Note: the PDK is modified. The flow below ran on ASAP7 with modified .lib files, in which the cells' delays, pin capacitances and power were randomly rescaled. The results are therefore not those of the original ASAP7. The other PDK files (.lef, .gds, wire RC) are unchanged.

==> config.mk <==
export PLATFORM = asap7
export DESIGN_NAME = bram_stream_reader
export DESIGN_NICKNAME = d
export VERILOG_FILES = /design/src/rtl/bram_rd_pkg.sv /design/src/rtl/bram_rd_fifo.sv /design/src/rtl/bram_stream_reader.sv
export SDC_FILE = /design/constraint.sdc
export NUM_CORES = 1
export LEC_CHECK = 0
export ABC_AREA = 0
export BUFFER_PORTS_ARGS = -buffer_cell BUFx4_ASAP7_75t_R
export CAP_MARGIN = 10
export CORE_MARGIN = 1.2
export CORE_UTILIZATION = 45
export CORNER = WC
export DETAILED_ROUTE_END_ITERATION = 8
export MAX_ROUTING_LAYER = M5
export PLACE_DENSITY = 0.66
export REMOVE_ABC_BUFFERS = 1
export SLEW_MARGIN = 20
export SYNTH_ARGS = -nofsm -noshare
export SYNTH_HDL_FRONTEND = slang
export SYNTH_SLANG_ARGS = --single-unit
export TNS_END_PERCENT = 20
export WC_NLDM_LIB_FILES = /design/modified/asap7sc7p5t_AO_RVT_SS_nldm_211120.lib /design/modified/asap7sc7p5t_INVBUF_RVT_SS_nldm_220122.lib /design/modified/asap7sc7p5t_OA_RVT_SS_nldm_211120.lib /design/modified/asap7sc7p5t_SIMPLE_RVT_SS_nldm_211120.lib /design/modified/asap7sc7p5t_SEQ_RVT_SS_nldm_220123.lib
==> constraint.sdc <==
# times in ps, capacitances in fF
create_clock -name clk -period 753 [get_ports clk]
set_input_delay 150.6 -clock clk [delete_from_list [all_inputs] [get_ports clk]]
set_output_delay 150.6 -clock clk [all_outputs]
set_load 0.5 [all_outputs]
==> src/rtl/bram_rd_pkg.sv <==
// bram_rd_pkg: shared state type, default widths and length helper for the BRAM stream reader
package bram_rd_pkg;
  localparam int DEF_ADDR_W = 10;
  localparam int DEF_DATA_W = 32;
  typedef enum logic [1:0] {IDLE, RUN, DRAIN} state_t;
  function automatic int unsigned eff_len(int unsigned len, int unsigned aw);
    return len == 0 ? 32'd1 << aw : len;
  endfunction
endpackage

==> src/rtl/bram_rd_fifo.sv <==
// bram_rd_fifo: first-word-fall-through FIFO with occupancy count
module bram_rd_fifo #(
  parameter int W = 33,
  parameter int DEPTH = 4,
  parameter int CW = $clog2(DEPTH + 1)
) (
  input  logic clk,
  input  logic rstn,
  input  logic wr_en,
  input  logic [W-1:0] wr_data,
  input  logic rd_en,
  output logic [W-1:0] rd_data,
  output logic empty,
  output logic [CW-1:0] count
);
  localparam int PW = DEPTH > 1 ? $clog2(DEPTH) : 1;
  logic [W-1:0] mem [DEPTH];
  logic [PW-1:0] wr_ptr, rd_ptr;
  function automatic logic [PW-1:0] nxt(logic [PW-1:0] p);
    return p == PW'(DEPTH - 1) ? '0 : p + 1'b1;
  endfunction
  assign empty = count == '0;
  assign rd_data = mem[rd_ptr];
  always_ff @(posedge clk)
    if (wr_en) mem[wr_ptr] <= wr_data;
  always_ff @(posedge clk or negedge rstn)
    if (!rstn) begin
      wr_ptr <= '0;
      rd_ptr <= '0;
      count <= '0;
    end else begin
      if (wr_en) wr_ptr <= nxt(wr_ptr);
      if (rd_en) rd_ptr <= nxt(rd_ptr);
      count <= count + CW'(wr_en) - CW'(rd_en);
    end
  no_overflow: assert property (@(posedge clk) disable iff (!rstn) !(wr_en && count == CW'(DEPTH)));
  no_underflow: assert property (@(posedge clk) disable iff (!rstn) !(rd_en && empty));
endmodule

==> src/rtl/bram_stream_reader.sv <==
// bram_stream_reader: streams a wrapping BRAM port-B address range out as AXI4-Stream
module bram_stream_reader
  import bram_rd_pkg::*;
#(
  parameter int ADDR_W = DEF_ADDR_W,
  parameter int DATA_W = DEF_DATA_W,
  parameter int READ_LATENCY = 2,
  parameter int FIFO_DEPTH = READ_LATENCY + 2
) (
  input  logic clk,
  input  logic rstn,
  input  logic start,
  input  logic [ADDR_W-1:0] start_addr,
  input  logic [ADDR_W-1:0] length,
  output logic busy,
  output logic done,
  output logic bram_en,
  output logic [ADDR_W-1:0] bram_addr,
  input  logic [DATA_W-1:0] bram_dout,
  output logic [DATA_W-1:0] m_axis_tdata,
  output logic m_axis_tvalid,
  input  logic m_axis_tready,
  output logic m_axis_tlast
);
  localparam int CW = $clog2(FIFO_DEPTH + 1);
  state_t state;
  logic [ADDR_W:0] remaining;
  logic [READ_LATENCY-1:0] pipe_v, pipe_l;
  logic [CW-1:0] fifo_count;
  logic [DATA_W:0] head;
  logic empty, hs, last_issue;
  // reads cannot stall, so every in-flight read must already own a FIFO slot
  assign bram_en = state == RUN && remaining != '0 &&
                   ($countones(pipe_v) + int'(fifo_count)) < FIFO_DEPTH;
  assign last_issue = bram_en && remaining == (ADDR_W + 1)'(1);
  assign busy = state != IDLE;
  assign m_axis_tvalid = !empty;
  assign m_axis_tdata = empty ? '0 : head[DATA_W-1:0];
  assign m_axis_tlast = !empty && head[DATA_W];
  assign hs = m_axis_tvalid && m_axis_tready;
  bram_rd_fifo #(.W(DATA_W + 1), .DEPTH(FIFO_DEPTH), .CW(CW)) u_fifo (
    .clk(clk),
    .rstn(rstn),
    .wr_en(pipe_v[READ_LATENCY-1]),
    .wr_data({pipe_l[READ_LATENCY-1], bram_dout}),
    .rd_en(hs),
    .rd_data(head),
    .empty(empty),
    .count(fifo_count)
  );
  always_ff @(posedge clk or negedge rstn)
    if (!rstn) begin
      state <= IDLE;
      remaining <= '0;
      bram_addr <= '0;
      pipe_v <= '0;
      pipe_l <= '0;
      done <= 1'b0;
    end else begin
      pipe_v <= (pipe_v << 1) | READ_LATENCY'(bram_en);
      pipe_l <= (pipe_l << 1) | READ_LATENCY'(last_issue);
      done <= hs && m_axis_tlast;
      if (state == IDLE && start && !done) begin
        state <= RUN;
        bram_addr <= start_addr;
        remaining <= (ADDR_W + 1)'(eff_len(32'(length), ADDR_W));
      end
      if (bram_en) begin
        bram_addr <= bram_addr + 1'b1;
        remaining <= remaining - 1'b1;
        if (last_issue) state <= DRAIN;
      end
      if (state == DRAIN && hs && m_axis_tlast) state <= IDLE;
    end
endmodule

==> asap7_excerpts/config.mk <==
# Excerpt of asap7/config.mk
# A value set with ?= is a default, which the design's own settings replace.
export DONT_USE_CELLS          = *x1p*_ASAP7* *xp*_ASAP7*
export DONT_USE_CELLS          += SDF* ICG*
export PLACE_DENSITY ?= 0.60
export MIN_ROUTING_LAYER       ?= M2
export MIN_CLK_ROUTING_LAYER   ?= M4
export MAX_ROUTING_LAYER       ?= M7
==> asap7_excerpts/tech.lef <==
# Excerpt of asap7/lef/asap7_tech_1x_201209.lef
LAYER M1
  TYPE ROUTING ;
  DIRECTION VERTICAL ;
  PITCH 0.036 ;
  WIDTH 0.018 ;
END M1
LAYER M2
  TYPE ROUTING ;
  DIRECTION HORIZONTAL ;
  WIDTH 0.018 ;
  PITCH 0.045 0.036 ;
END M2
LAYER M3
  TYPE ROUTING ;
  DIRECTION VERTICAL ;
  PITCH 0.036 ;
  WIDTH 0.018 ;
END M3
LAYER M4
  TYPE ROUTING ;
  DIRECTION HORIZONTAL ;
  PITCH 0.048 ;
  WIDTH 0.024 ;
END M4
LAYER M5
  TYPE ROUTING ;
  DIRECTION VERTICAL ;
  PITCH 0.048 ;
  WIDTH 0.024 ;
END M5
LAYER M6
  TYPE ROUTING ;
  DIRECTION HORIZONTAL ;
  PITCH 0.064 ;
  WIDTH 0.032 ;
END M6
LAYER M7
  TYPE ROUTING ;
  DIRECTION VERTICAL ;
  PITCH 0.064 ;
  WIDTH 0.032 ;
  TYPE ROUTING ;
  DIRECTION VERTICAL ;
END M7
# Excerpt of asap7/lef/asap7sc7p5t_28_R_1x_220121a.lef
SITE asap7sc7p5t
  CLASS CORE ;
  SIZE 0.054 BY 0.270 ;
END asap7sc7p5t
==> asap7_excerpts/setRC.tcl <==
# Excerpt of asap7/setRC.tcl
# kohm/um and fF/um, for estimates until the routed wires are extracted.
set_layer_rc -layer M2 -resistance 4.62311E-02 -capacitance 1.84542E-01
set_layer_rc -layer M3 -resistance 3.63251E-02 -capacitance 1.53955E-01
set_layer_rc -layer M4 -resistance 2.03083E-02 -capacitance 1.89434E-01
set_layer_rc -layer M5 -resistance 1.93005E-02 -capacitance 1.71593E-01
set_layer_rc -layer M6 -resistance 1.18619E-02 -capacitance 1.76146E-01
set_layer_rc -layer M7 -resistance 1.25311E-02 -capacitance 1.47030E-01
set_wire_rc -signal -resistance 3.23151E-02 -capacitance 1.73323E-01
set_wire_rc -clock -resistance 5.13971E-02 -capacitance 1.44549E-01
==> asap7_excerpts/modified/cells.lib <==
/* Modified .lib (not the original ASAP7 values) */
/* Excerpt of the modified library that the flow read. Cells: for some kinds of gate, the type with
   the most total area after synthesis. Some cells of the worst setup path after layout are
   included. Some of that path's arcs have their delay table, with only the index points near the
   path's slews and loads. Where several tables fit an arc's edges, the slowest sets its delay;
   tables that set no delay on this path are left out. The other tables are samples, cut to their
   first index points. All files have the units and conditions of the first. Everything else is left
   out. */
/* /design/modified/asap7sc7p5t_AO_RVT_SS_nldm_211120.lib (modified) */
library (asap7sc7p5t_AO_RVT_SS_nldm_211120) {
  delay_model : table_lookup;
  capacitive_load_unit (1,ff);
  leakage_power_unit : "1pW";
  time_unit : "1ps";
  voltage_unit : "1V";
  input_threshold_pct_fall : 50;
  input_threshold_pct_rise : 50;
  nom_voltage : 0.63;
  output_threshold_pct_fall : 50;
  output_threshold_pct_rise : 50;
  slew_lower_threshold_pct_fall : 10;
  slew_lower_threshold_pct_rise : 10;
  slew_upper_threshold_pct_fall : 90;
  slew_upper_threshold_pct_rise : 90;
  lu_table_template (delay_template_7x7_x1) {
    variable_1 : input_net_transition;
    variable_2 : total_output_net_capacitance;
  }
  power_lut_template (power_template_7x7_x1) {
    variable_1 : input_transition_time;
    variable_2 : total_output_net_capacitance;
  }
  cell (AO21x1_ASAP7_75t_R) {
    area : 0.08748;
    leakage_power () {
      value : 3446.43;
    }
    pin (Y) {
      direction : output;
      function : "(A1 * A2) + (B)";
      timing () {
        related_pin : "A1";
        timing_sense : positive_unate;
        timing_type : combinational;
        cell_rise (delay_template_7x7_x1) {
          index_1 ("5, 10");
          index_2 ("0.72, 1.44");
          values ( \
            "22.8133, 27.6678", \
            "23.9807, 28.8381" \
          );
        }
      }
      internal_power () {
        related_pin : "B";
        when : "(!A1 * !A2)";
        rise_power (power_template_7x7_x1) {
          index_1 ("5, 10");
          index_2 ("0.72, 1.44");
          values ( \
            "0.0693566, 0.0716318", \
            "0.0673476, 0.0697108" \
          );
        }
      }
    }
    pin (A1) {
      direction : input;
      capacitance : 0.529941;
    }
    pin (A2) {
      direction : input;
      capacitance : 0.5441;
    }
    pin (B) {
      direction : input;
      capacitance : 0.545015;
    }
  }
}
/* /design/modified/asap7sc7p5t_INVBUF_RVT_SS_nldm_220122.lib (modified) */
library (asap7sc7p5t_INVBUF_RVT_SS_nldm_211120) {
  lu_table_template (delay_template_7x7_x1) {
    variable_1 : input_net_transition;
    variable_2 : total_output_net_capacitance;
  }
  cell (BUFx2_ASAP7_75t_R) {
    area : 0.0729;
    leakage_power () {
      value : 3356.9;
    }
    pin (Y) {
      direction : output;
      function : "A";
    }
    pin (A) {
      direction : input;
      capacitance : 0.491305;
    }
  }
  cell (BUFx6f_ASAP7_75t_R) {
    area : 0.1458;
    pin (Y) {
      direction : output;
      function : "A";
      timing () {
        related_pin : "A";
        timing_sense : positive_unate;
        timing_type : combinational;
        cell_rise (delay_template_7x7_x1) {
          index_1 ("20, 40, 80, 160");
          index_2 ("2.88, 5.76, 11.52, 23.04");
          values ( \
            "40.1791, 45.9636, 56.2256, 75.7883", \
            "50.3261, 56.0739, 66.4836, 86.0326", \
            "64.6233, 70.6706, 81.2282, 100.854", \
            "84.7798, 91.3195, 102.197, 121.885" \
          );
        }
        cell_fall (delay_template_7x7_x1) {
          index_1 ("80, 160");
          index_2 ("2.88, 5.76");
          values ( \
            "70.5639, 76.2058", \
            "91.1471, 97.3807" \
          );
        }
      }
    }
    pin (A) {
      direction : input;
      capacitance : 1.08566;
    }
  }
  cell (INVx1_ASAP7_75t_R) {
    area : 0.04374;
    leakage_power () {
      value : 1859.83;
    }
    pin (Y) {
      direction : output;
      function : "!A";
      timing () {
        related_pin : "A";
        timing_sense : negative_unate;
        timing_type : combinational;
        cell_rise (delay_template_7x7_x1) {
          index_1 ("5, 10, 20");
          index_2 ("0.72, 1.44, 2.88");
          values ( \
            "13.4136, 19.7415, 32.2362", \
            "15.8024, 22.1739, 34.683", \
            "20.5335, 27.0389, 39.5761" \
          );
        }
      }
    }
    pin (A) {
      direction : input;
      capacitance : 0.61928;
    }
  }
}
/* /design/modified/asap7sc7p5t_OA_RVT_SS_nldm_211120.lib (modified) */
library (asap7sc7p5t_OA_RVT_SS_nldm_211120) {
  lu_table_template (delay_template_7x7_x1) {
    variable_1 : input_net_transition;
    variable_2 : total_output_net_capacitance;
  }
  cell (OA211x2_ASAP7_75t_R) {
    area : 0.11664;
    leakage_power () {
      value : 3367.08;
    }
    pin (Y) {
      direction : output;
      function : "(A1 * B * C) + (A2 * B * C)";
    }
    pin (A1) {
      direction : input;
      capacitance : 0.416317;
    }
    pin (A2) {
      direction : input;
      capacitance : 0.442891;
    }
    pin (B) {
      direction : input;
      capacitance : 0.335747;
    }
    pin (C) {
      direction : input;
      capacitance : 0.345144;
    }
  }
  cell (OA21x2_ASAP7_75t_R) {
    area : 0.10206;
    pin (Y) {
      direction : output;
      function : "(A1 * B) + (A2 * B)";
      timing () {
        related_pin : "B";
        timing_sense : positive_unate;
        timing_type : combinational;
        when : "(A1 * !A2)";
        cell_rise (delay_template_7x7_x1) {
          index_1 ("20, 40");
          index_2 ("1.44, 2.88");
          values ( \
            "31.7142, 36.9286", \
            "36.1688, 41.3801" \
          );
        }
      }
    }
    pin (A1) {
      direction : input;
      capacitance : 0.471965;
    }
    pin (A2) {
      direction : input;
      capacitance : 0.49949;
    }
    pin (B) {
      direction : input;
      capacitance : 0.489079;
    }
  }
}
/* /design/modified/asap7sc7p5t_SIMPLE_RVT_SS_nldm_211120.lib (modified) */
library (asap7sc7p5t_SIMPLE_RVT_SS_nldm_211120) {
  lu_table_template (delay_template_7x7_x1) {
    variable_1 : input_net_transition;
    variable_2 : total_output_net_capacitance;
  }
  power_lut_template (power_template_7x7_x1) {
    variable_1 : input_transition_time;
    variable_2 : total_output_net_capacitance;
  }
  cell (AND2x2_ASAP7_75t_R) {
    area : 0.08748;
    leakage_power () {
      value : 5939.75;
    }
    pin (Y) {
      direction : output;
      function : "(A * B)";
      timing () {
        related_pin : "A";
        timing_sense : positive_unate;
        timing_type : combinational;
        cell_rise (delay_template_7x7_x1) {
          index_1 ("5, 10, 20");
          index_2 ("1.44, 2.88");
          values ( \
            "45.3306, 54.4198", \
            "47.6149, 56.6997", \
            "51.8114, 60.8678" \
          );
        }
      }
    }
    pin (A) {
      direction : input;
      capacitance : 0.536995;
    }
    pin (B) {
      direction : input;
      capacitance : 0.588466;
    }
  }
  cell (FAx1_ASAP7_75t_R) {
    area : 0.20412;
    leakage_power () {
      value : 4799.7;
    }
    pin (CON) {
      direction : output;
      function : "(!A * !B) + (!A * !CI) + (!B * !CI)";
      timing () {
        related_pin : "A";
        timing_sense : negative_unate;
        timing_type : combinational;
        cell_rise (delay_template_7x7_x1) {
          index_1 ("5, 10, 20");
          index_2 ("0.72, 1.44");
          values ( \
            "40.6337, 53.6329", \
            "43.0073, 56.0462", \
            "47.1999, 60.2851" \
          );
        }
      }
    }
    pin (SN) {
      direction : output;
      function : "(A * B * !CI) + (A * !B * CI) + (!A * B * CI) + (!A * !B * !CI)";
    }
    pin (A) {
      direction : input;
      capacitance : 1.88319;
    }
    pin (B) {
      direction : input;
      capacitance : 2.06054;
    }
    pin (CI) {
      direction : input;
      capacitance : 1.56363;
    }
  }
  cell (NAND2x1_ASAP7_75t_R) {
    area : 0.08748;
    leakage_power () {
      value : 1366.67;
    }
    pin (Y) {
      direction : output;
      function : "(!A) + (!B)";
    }
    pin (A) {
      direction : input;
      capacitance : 1.04514;
    }
    pin (B) {
      direction : input;
      capacitance : 1.04462;
    }
  }
  cell (NAND3x2_ASAP7_75t_R) {
    area : 0.2916;
    pin (Y) {
      direction : output;
      function : "(!A) + (!B) + (!C)";
      timing () {
        related_pin : "B";
        timing_sense : negative_unate;
        timing_type : combinational;
        cell_rise (delay_template_7x7_x1) {
          index_1 ("20, 40");
          index_2 ("2.88, 5.76, 11.52, 23.04");
          values ( \
            "32.5981, 43.7888, 65.4734, 108.707", \
            "41.0924, 51.9679, 74.0629, 117.06" \
          );
        }
      }
    }
    pin (A) {
      direction : input;
      capacitance : 2.78798;
    }
    pin (B) {
      direction : input;
      capacitance : 2.72248;
    }
    pin (C) {
      direction : input;
      capacitance : 2.49309;
    }
  }
  cell (NOR2x1_ASAP7_75t_R) {
    area : 0.08748;
    leakage_power () {
      value : 2664.48;
    }
    pin (Y) {
      direction : output;
      function : "(!A * !B)";
      timing () {
        related_pin : "A";
        timing_sense : negative_unate;
        timing_type : combinational;
        cell_rise (delay_template_7x7_x1) {
          index_1 ("5, 10, 20");
          index_2 ("0.72, 1.44, 2.88");
          values ( \
            "18.1281, 24.1732, 36.1316", \
            "20.2498, 26.3398, 38.3473", \
            "23.9229, 30.0583, 42.1388" \
          );
        }
      }
      internal_power () {
        related_pin : "B";
        rise_power (power_template_7x7_x1) {
          index_1 ("5, 10");
          index_2 ("0.72, 1.44");
          values ( \
            "0.136088, 0.138068", \
            "0.132439, 0.134815" \
          );
        }
      }
    }
    pin (A) {
      direction : input;
      capacitance : 0.977813;
    }
    pin (B) {
      direction : input;
      capacitance : 0.99388;
    }
  }
  cell (OR3x1_ASAP7_75t_R) {
    area : 0.08748;
    leakage_power () {
      value : 2151.11;
    }
    pin (Y) {
      direction : output;
      function : "(A) + (B) + (C)";
      timing () {
        related_pin : "A";
        timing_sense : positive_unate;
        timing_type : combinational;
        cell_rise (delay_template_7x7_x1) {
          index_1 ("5, 10, 20");
          index_2 ("0.72, 1.44");
          values ( \
            "25.6036, 32.0898", \
            "27.9247, 34.4429", \
            "32.5536, 39.0372" \
          );
        }
      }
    }
    pin (A) {
      direction : input;
      capacitance : 0.587622;
    }
    pin (B) {
      direction : input;
      capacitance : 0.546666;
    }
    pin (C) {
      direction : input;
      capacitance : 0.547224;
    }
  }
  cell (TIEHIx1_ASAP7_75t_R) {
    area : 0.04374;
    leakage_power () {
      value : 1.67021;
    }
    pin (H) {
      direction : output;
      function : "1";
    }
  }
  cell (XNOR2x2_ASAP7_75t_R) {
    area : 0.16038;
    leakage_power () {
      value : 6592.72;
    }
    pin (Y) {
      direction : output;
      function : "(A * B) + (!A * !B)";
      timing () {
        related_pin : "A";
        timing_sense : positive_unate;
        timing_type : combinational;
        when : "B";
        cell_rise (delay_template_7x7_x1) {
          index_1 ("5, 10, 20");
          index_2 ("1.44, 2.88");
          values ( \
            "33.8372, 40.0819", \
            "35.2415, 41.4883", \
            "38.0092, 44.2446" \
          );
        }
      }
    }
    pin (A) {
      direction : input;
      capacitance : 0.820994;
    }
    pin (B) {
      direction : input;
      capacitance : 0.7815;
    }
  }
}
/* /design/modified/asap7sc7p5t_SEQ_RVT_SS_nldm_220123.lib (modified) */
library (asap7sc7p5t_SEQ_RVT_SS_nldm_220123) {
  lu_table_template (delay_template_7x7) {
    variable_1 : input_net_transition;
    variable_2 : total_output_net_capacitance;
  }
  power_lut_template (passive_power_template_7x1) {
    variable_1 : input_transition_time;
  }
  cell (DFFASRHQNx1_ASAP7_75t_R) {
    area : 0.37908;
    pin (QN) {
      direction : output;
      function : "IQN";
      timing () {
        related_pin : "CLK";
        timing_sense : non_unate;
        timing_type : rising_edge;
        cell_fall (delay_template_7x7) {
          index_1 ("20, 40");
          index_2 ("1.44, 2.88, 5.76, 11.52");
          values ( \
            "130.465, 149.923, 178.07, 222.844", \
            "139.924, 159.395, 187.523, 232.345" \
          );
        }
      }
    }
    pin (CLK) {
      direction : input;
      capacitance : 0.429642;
    }
    pin (D) {
      direction : input;
      capacitance : 0.522533;
    }
    pin (RESETN) {
      direction : input;
      capacitance : 0.696985;
    }
    pin (SETN) {
      direction : input;
      capacitance : 1.01615;
    }
    ff (IQN,IQNN) {
      clear : "!SETN";
      clocked_on : "CLK";
      next_state : "!D";
      preset : "!RESETN";
    }
  }
  cell (DFFHQNx1_ASAP7_75t_R) {
    area : 0.2916;
    leakage_power () {
      value : 4848.29;
    }
    pin (QN) {
      direction : output;
      function : "IQN";
    }
    pin (CLK) {
      direction : input;
      capacitance : 0.442172;
      internal_power () {
        when : "(!D * !QN)";
        fall_power (passive_power_template_7x1) {
          index_1 ("5, 10");
          values ( \
            "0.324937, 0.323423" \
          );
        }
      }
    }
    pin (D) {
      direction : input;
      capacitance : 0.519479;
    }
    ff (IQN,IQNN) {
      clocked_on : "CLK";
      next_state : "!D";
    }
  }
}
(results with the modified .lib)
Use of the excerpt's cells after synthesis:

Cells by type
* DFFHQNx1: number 132, total area 38.491 sq um
* DFFASRHQNx1: number 35, total area 13.268 sq um
* NOR2x1: number 142, total area 12.422 sq um
* AO21x1: number 127, total area 11.110 sq um
* OA211x2: number 84, total area 9.798 sq um
* NAND2x1: number 77, total area 6.736 sq um
* OA21x2: number 46, total area 4.695 sq um
* INVx1: number 104, total area 4.549 sq um
* BUFx2: number 57, total area 4.155 sq um
* AND2x2: number 15, total area 1.312 sq um
* OR3x1: number 13, total area 1.137 sq um
* XNOR2x2: number 5, total area 0.802 sq um
* BUFx6f: number 5, total area 0.729 sq um
* NAND3x2: number 1, total area 0.292 sq um
* FAx1: number 1, total area 0.204 sq um
* TIEHIx1: number 1, total area 0.044 sq um
* types not in the excerpt (27): number 93, total area 11.504 sq um
* all cells: number 938, total area 121.247 sq um

Worst setup path after layout, arc by arc:

Loads are pin plus wire capacitance. Wire resistance can move a delay away from a plain table lookup.

* kind: reg2out
* clock arrival at the launching flip-flop: 203.0 ps

Arc by arc
* DFFASRHQNx1: timing arc CLK->QN, edge in and out rise->fall, wire delay to the input 0.0 ps, slew at the input 39.9 ps, fanout 3, output load 2.98 fF, arc delay 160.2 ps
* BUFx6f: timing arc A->Y, edge in and out fall->fall, wire delay to the input 0.2 ps, slew at the input 84.0 ps, fanout 2, output load 3.81 fF, arc delay 73.2 ps
* NAND3x2: timing arc B->Y, edge in and out fall->rise, wire delay to the input 0.9 ps, slew at the input 26.6 ps, fanout 7, output load 11.17 fF, arc delay 66.2 ps
* BUFx6f: timing arc A->Y, edge in and out rise->rise, wire delay to the input 1.1 ps, slew at the input 130.4 ps, fanout 7, output load 6.31 fF, arc delay 84.2 ps
* OA21x2: timing arc B->Y, edge in and out rise->rise, wire delay to the input 1.3 ps, slew at the input 39.3 ps, fanout 1, output load 1.90 fF, arc delay 37.6 ps
* BUFx6f: timing arc A->Y, edge in and out rise->rise, wire delay to the input 0.3 ps, slew at the input 20.4 ps, fanout 1, output load 0.61 fF, arc delay 35.8 ps

* data arrival time: 664.1 ps
* required time: 602.4 ps
* setup slack: -61.7 ps

(results with the modified .lib)
==> metrics.md <==
| Metric | Value |
|---|---|
| Status | `complete, but fails checks` |
| Failing checks | `setup timing` |
| R2r worst-path depth | `9` |
| Fin. Hold Viols | `0` |
| Diode count | `0` |
| Clk slew on worst S/H paths | `40 ps` |
| Initial Util | `0.4574` |
| End of the critical path | `m_axis_tdata[11]` |
| Worst Tran Pin Value | `233.0 ps` |
| Worst vdd ir | `approximately 4.6 mV` |
| GR Util M4 | `0.01834` |
| Hold WS | `16.01 ps` |
| Clock Path Buffers | `2` |
| First-pass GRT wire length | `about 3800 um` |
| DP Wirelength | `1488 um` |
| Pint | `712.6 uW` |
| Worst reg2reg endpoint | `u_fifo.count[2]` |
| DIE HEIGHT | `18.81 um` |
| Worst setup margin | `-61.66 ps` |
| DRT iter0 DRCs | `between 200 and 250` |
| Clock power frac | `0.153` |
| M3 WL | `1125 um` |
| Most Used Layer, Global Route | `M2` |
| Synth warn | `1` |
| Later-pin clock latency in the skew report | `approximately 210 ps` |
| Setup Skew | `approximately 16 ps` |
| Net Sw Frac | `0.3799` |
| FILL cells | `1431` |
| DIE AREA | `354.0 sq um` |
| Vias in the first global route | `7669` |
| Drt drc | `0` |
| GRT M2 Usage | `0.1893` |
| Worst rel slew slack | `0.2720` |
| M2 Routed Length | `1017 um` |
| Synth top area share | `0.3175` |
| Final min period | `814.7 ps` |
| Most frequent cell after synthesis | `NOR2x1` |
| Max-slew violations | `0` |
| Worst Hold Class | `in -> async` |
| Yosys cell types | `43` |
| Area of the multi-input gates | `approximately 59 sq um` |
| Clock sinks | `167` |
| Pre-CTS WS | `between 70 and 80 ps` |
| Worst Path Required | `602 ps` |
| CTS Root Cell | `BUFx4` |
| CP startpoint | `u_fifo.count[0]` |
| P_leak | `3.074 uW` |
| Routed WL per cell | `1.880 um` |
| Pwr dens | `7863 nW/um^2` |
| Reg power frac | `0.302` |
| Prevailing post-synth register cell | `DFFHQNx1` |
| Pwr Total | `1154 uW` |
| CP Class | `reg -> out` |
| Port Buf Inserts | `102` |
| Tcrit/Tclk final | `1.082` |
| Largest net degree at the start of global routing | `57` |
| Final nets | `1165` |
| CTS buffer count | `17` |
| Synth cell count leaders | `NOR2x1, DFFHQNx1, AO21x1, INVx1, OA211x2` |
| I/O pins | `103` |
| Row Count | `60` |
| Critical path startpoint category | `flop` |
| Mapped Cells | `938` |
| FF+latch count, synth | `roughly 170` |
| Max_cap viols | `0` |
| Sw power | `438.4 uW` |
| Area delta synth->final | `21.06%` |
| Synth area leader | `DFFHQNx1` |
| First drt pass iteration count | `4` |
| Mapped Avg Cell Area | `0.1293 sq um` |
| Crit path DAT | `664 ps` |
| Critical path peak fanout | `7` |
| RSZ-0062 raised after global routing | `true` |
| Peak Freq | `approximately 1200 MHz` |
| M3 GRT Util | `0.1576` |
| FF-to-FF setup slack | `~74 ps` |
| Total global-route track usage | `0.1030` |
| Sequential Area | `51.76 sq um` |
| Synth async-reset ratio | `0.2096` |
| Htree depth | `4` |
| Core Util, Final | `0.5537` |
| Setup_tns | `-1846 ps` |
| Seq/Total Area, Yosys | `0.4269` |
| M4 WL | `117 um` |
| Vias post-DR | `8341` |
| CORE AREA | `about 270 sq um` |
| DIE WIDTH | `18.81 um` |
| Number of setup violations in the final report | `35` |
| Comb pwr share | `0.545` |
| TritonCTS clock tree | `built` |
| Layout cell share with drive strength beyond 1 | `0.3509` |
| Total gr overflow | `0` |
| Routability cong. | `~0.58` |
| Via density | `approximately 6.7` |
| R2r startpoint | `u_fifo.count[0]` |
| CP Capture Type | `output pin` |
| Final wirelength | `2331 um` |
| Post-DRT Antenna Nets | `0` |
| Syn Std Cell Area | `121.2 sq um` |
| Synth top area cells | `DFFHQNx1, DFFASRHQNx1, NOR2x1` |
## worst max-delay path, cell delays in order, from the launching register on
cell	delay (ps)
DFFASRHQNx1	160
BUFx6f	73
NAND3x2	66
BUFx6f	84
OA21x2	38
BUFx6f	36
## power groups by stage
| stage | registers (uW) | logic, uW | clock network, uW |
|---|---|---|---|
| global route | 355 | 666 | 187 |
| CTS | 348 | 633 | 180 |
| floorplan | 379 | 418 | 0 |
| detailed placement | 359 | 559 | 0 |
| finish | 348 | 629 | 177 |
| global placement | 359 | 557 | 0 |
## routing by layer
layer	share of wire	vias up
M7	0	-
M6	0	0
M5	0.030	0
M4	0.050	79
M3	0.48	319
M2	0.44	4511
M1	-	3432
## per-stage QoR
stage	cells	instance area (sq um)
floorplan	897	116.5
global placement	1146	133.2
detailed placement	1146	133.2
CTS	1237	146.5
global route	1240	146.8
finish	1240	146.8
## cell families after synthesis
logic type | Yosys count | share of synthesized area
AO/OA/AOI/OAI | 290 | 0.2508
XOR/XNOR | 6 | 0.007937
buffers and inverters | 181 | 0.09019
adder cells (fa/ha/maj) | 1 | 0.001684
AND/OR/NAND/NOR | 292 | 0.2221
other | 1 | 0.0003608
flip-flops | 167 | 0.4269
## cell type report
| type | instances | share of cell area |
|---|---|---|
| clock buffer | 19 | 0.02672 |
| clock inverter | 12 | 0.01679 |
| inverter | 106 | 0.03218 |
| multi-input combinational | 589 | 0.3995 |
| sequential | 167 | 0.3526 |
| tap | 120 | 0.02384 |
| tie | 35 | 0.01043 |
| timing repair buffer | 192 | 0.1379 |
## state kept, by name, summed over array words and instances (netlist names)
signal         count
pipe_l             2
bram_addr         10
done               1
state              2
u_fifo.mem       132
u_fifo.count       3
remaining         11
u_fifo.rd_ptr      2
pipe_v             2
u_fifo.wr_ptr      2
## repair_timing
| item | CTS | global route |
|---|---|---|
| setup buffers | 17 | 1 |
| setup endpoints to repair | 35 | 35 |
| cloned | 5 | 0 |
| gates resized for setup | 90 | 1 |
| hold buffers | 38 | 2 |
| endpoints found under the hold margin | 164 | 5 |
| pin swaps | 5 | 1 |
## worst min path at each step
stage,to,startpoint,slack [ps]
3_3_place_gp,pipe_l[1],pipe_l[0],98
5_1_grt,bram_addr[3],start_addr[3],6
3_5_place_dp,pipe_l[1],pipe_l[0],98
6_report,bram_addr[6],rstn,16
4_1_cts,u_fifo.mem[3][20],bram_dout[20],0.03
2_1_floorplan,pipe_l[1],pipe_l[0],98
## layout by cell type, fill, tap and decap left out, types with 7 or more instances in the layout
master	Yosys	final
NOR2x1	142	142
DFFHQNx1	132	132
AO21x1	127	127
INVx1	104	103
OA211x2	84	84
NAND2x1	77	77
BUFx4	0	69
BUFx6f	5	48
OA21x2	46	46
BUFx2	57	40
DFFASRHQNx1	35	35
TIEHIx1	1	35
BUFx3	11	34
BUFx10	0	18
AND2x2	15	15
OR3x1	13	13
AND3x1	13	13
AND4x1	7	7
AOI21x1	7	7
No activity file was read; power rests on OpenSTA's default activity.
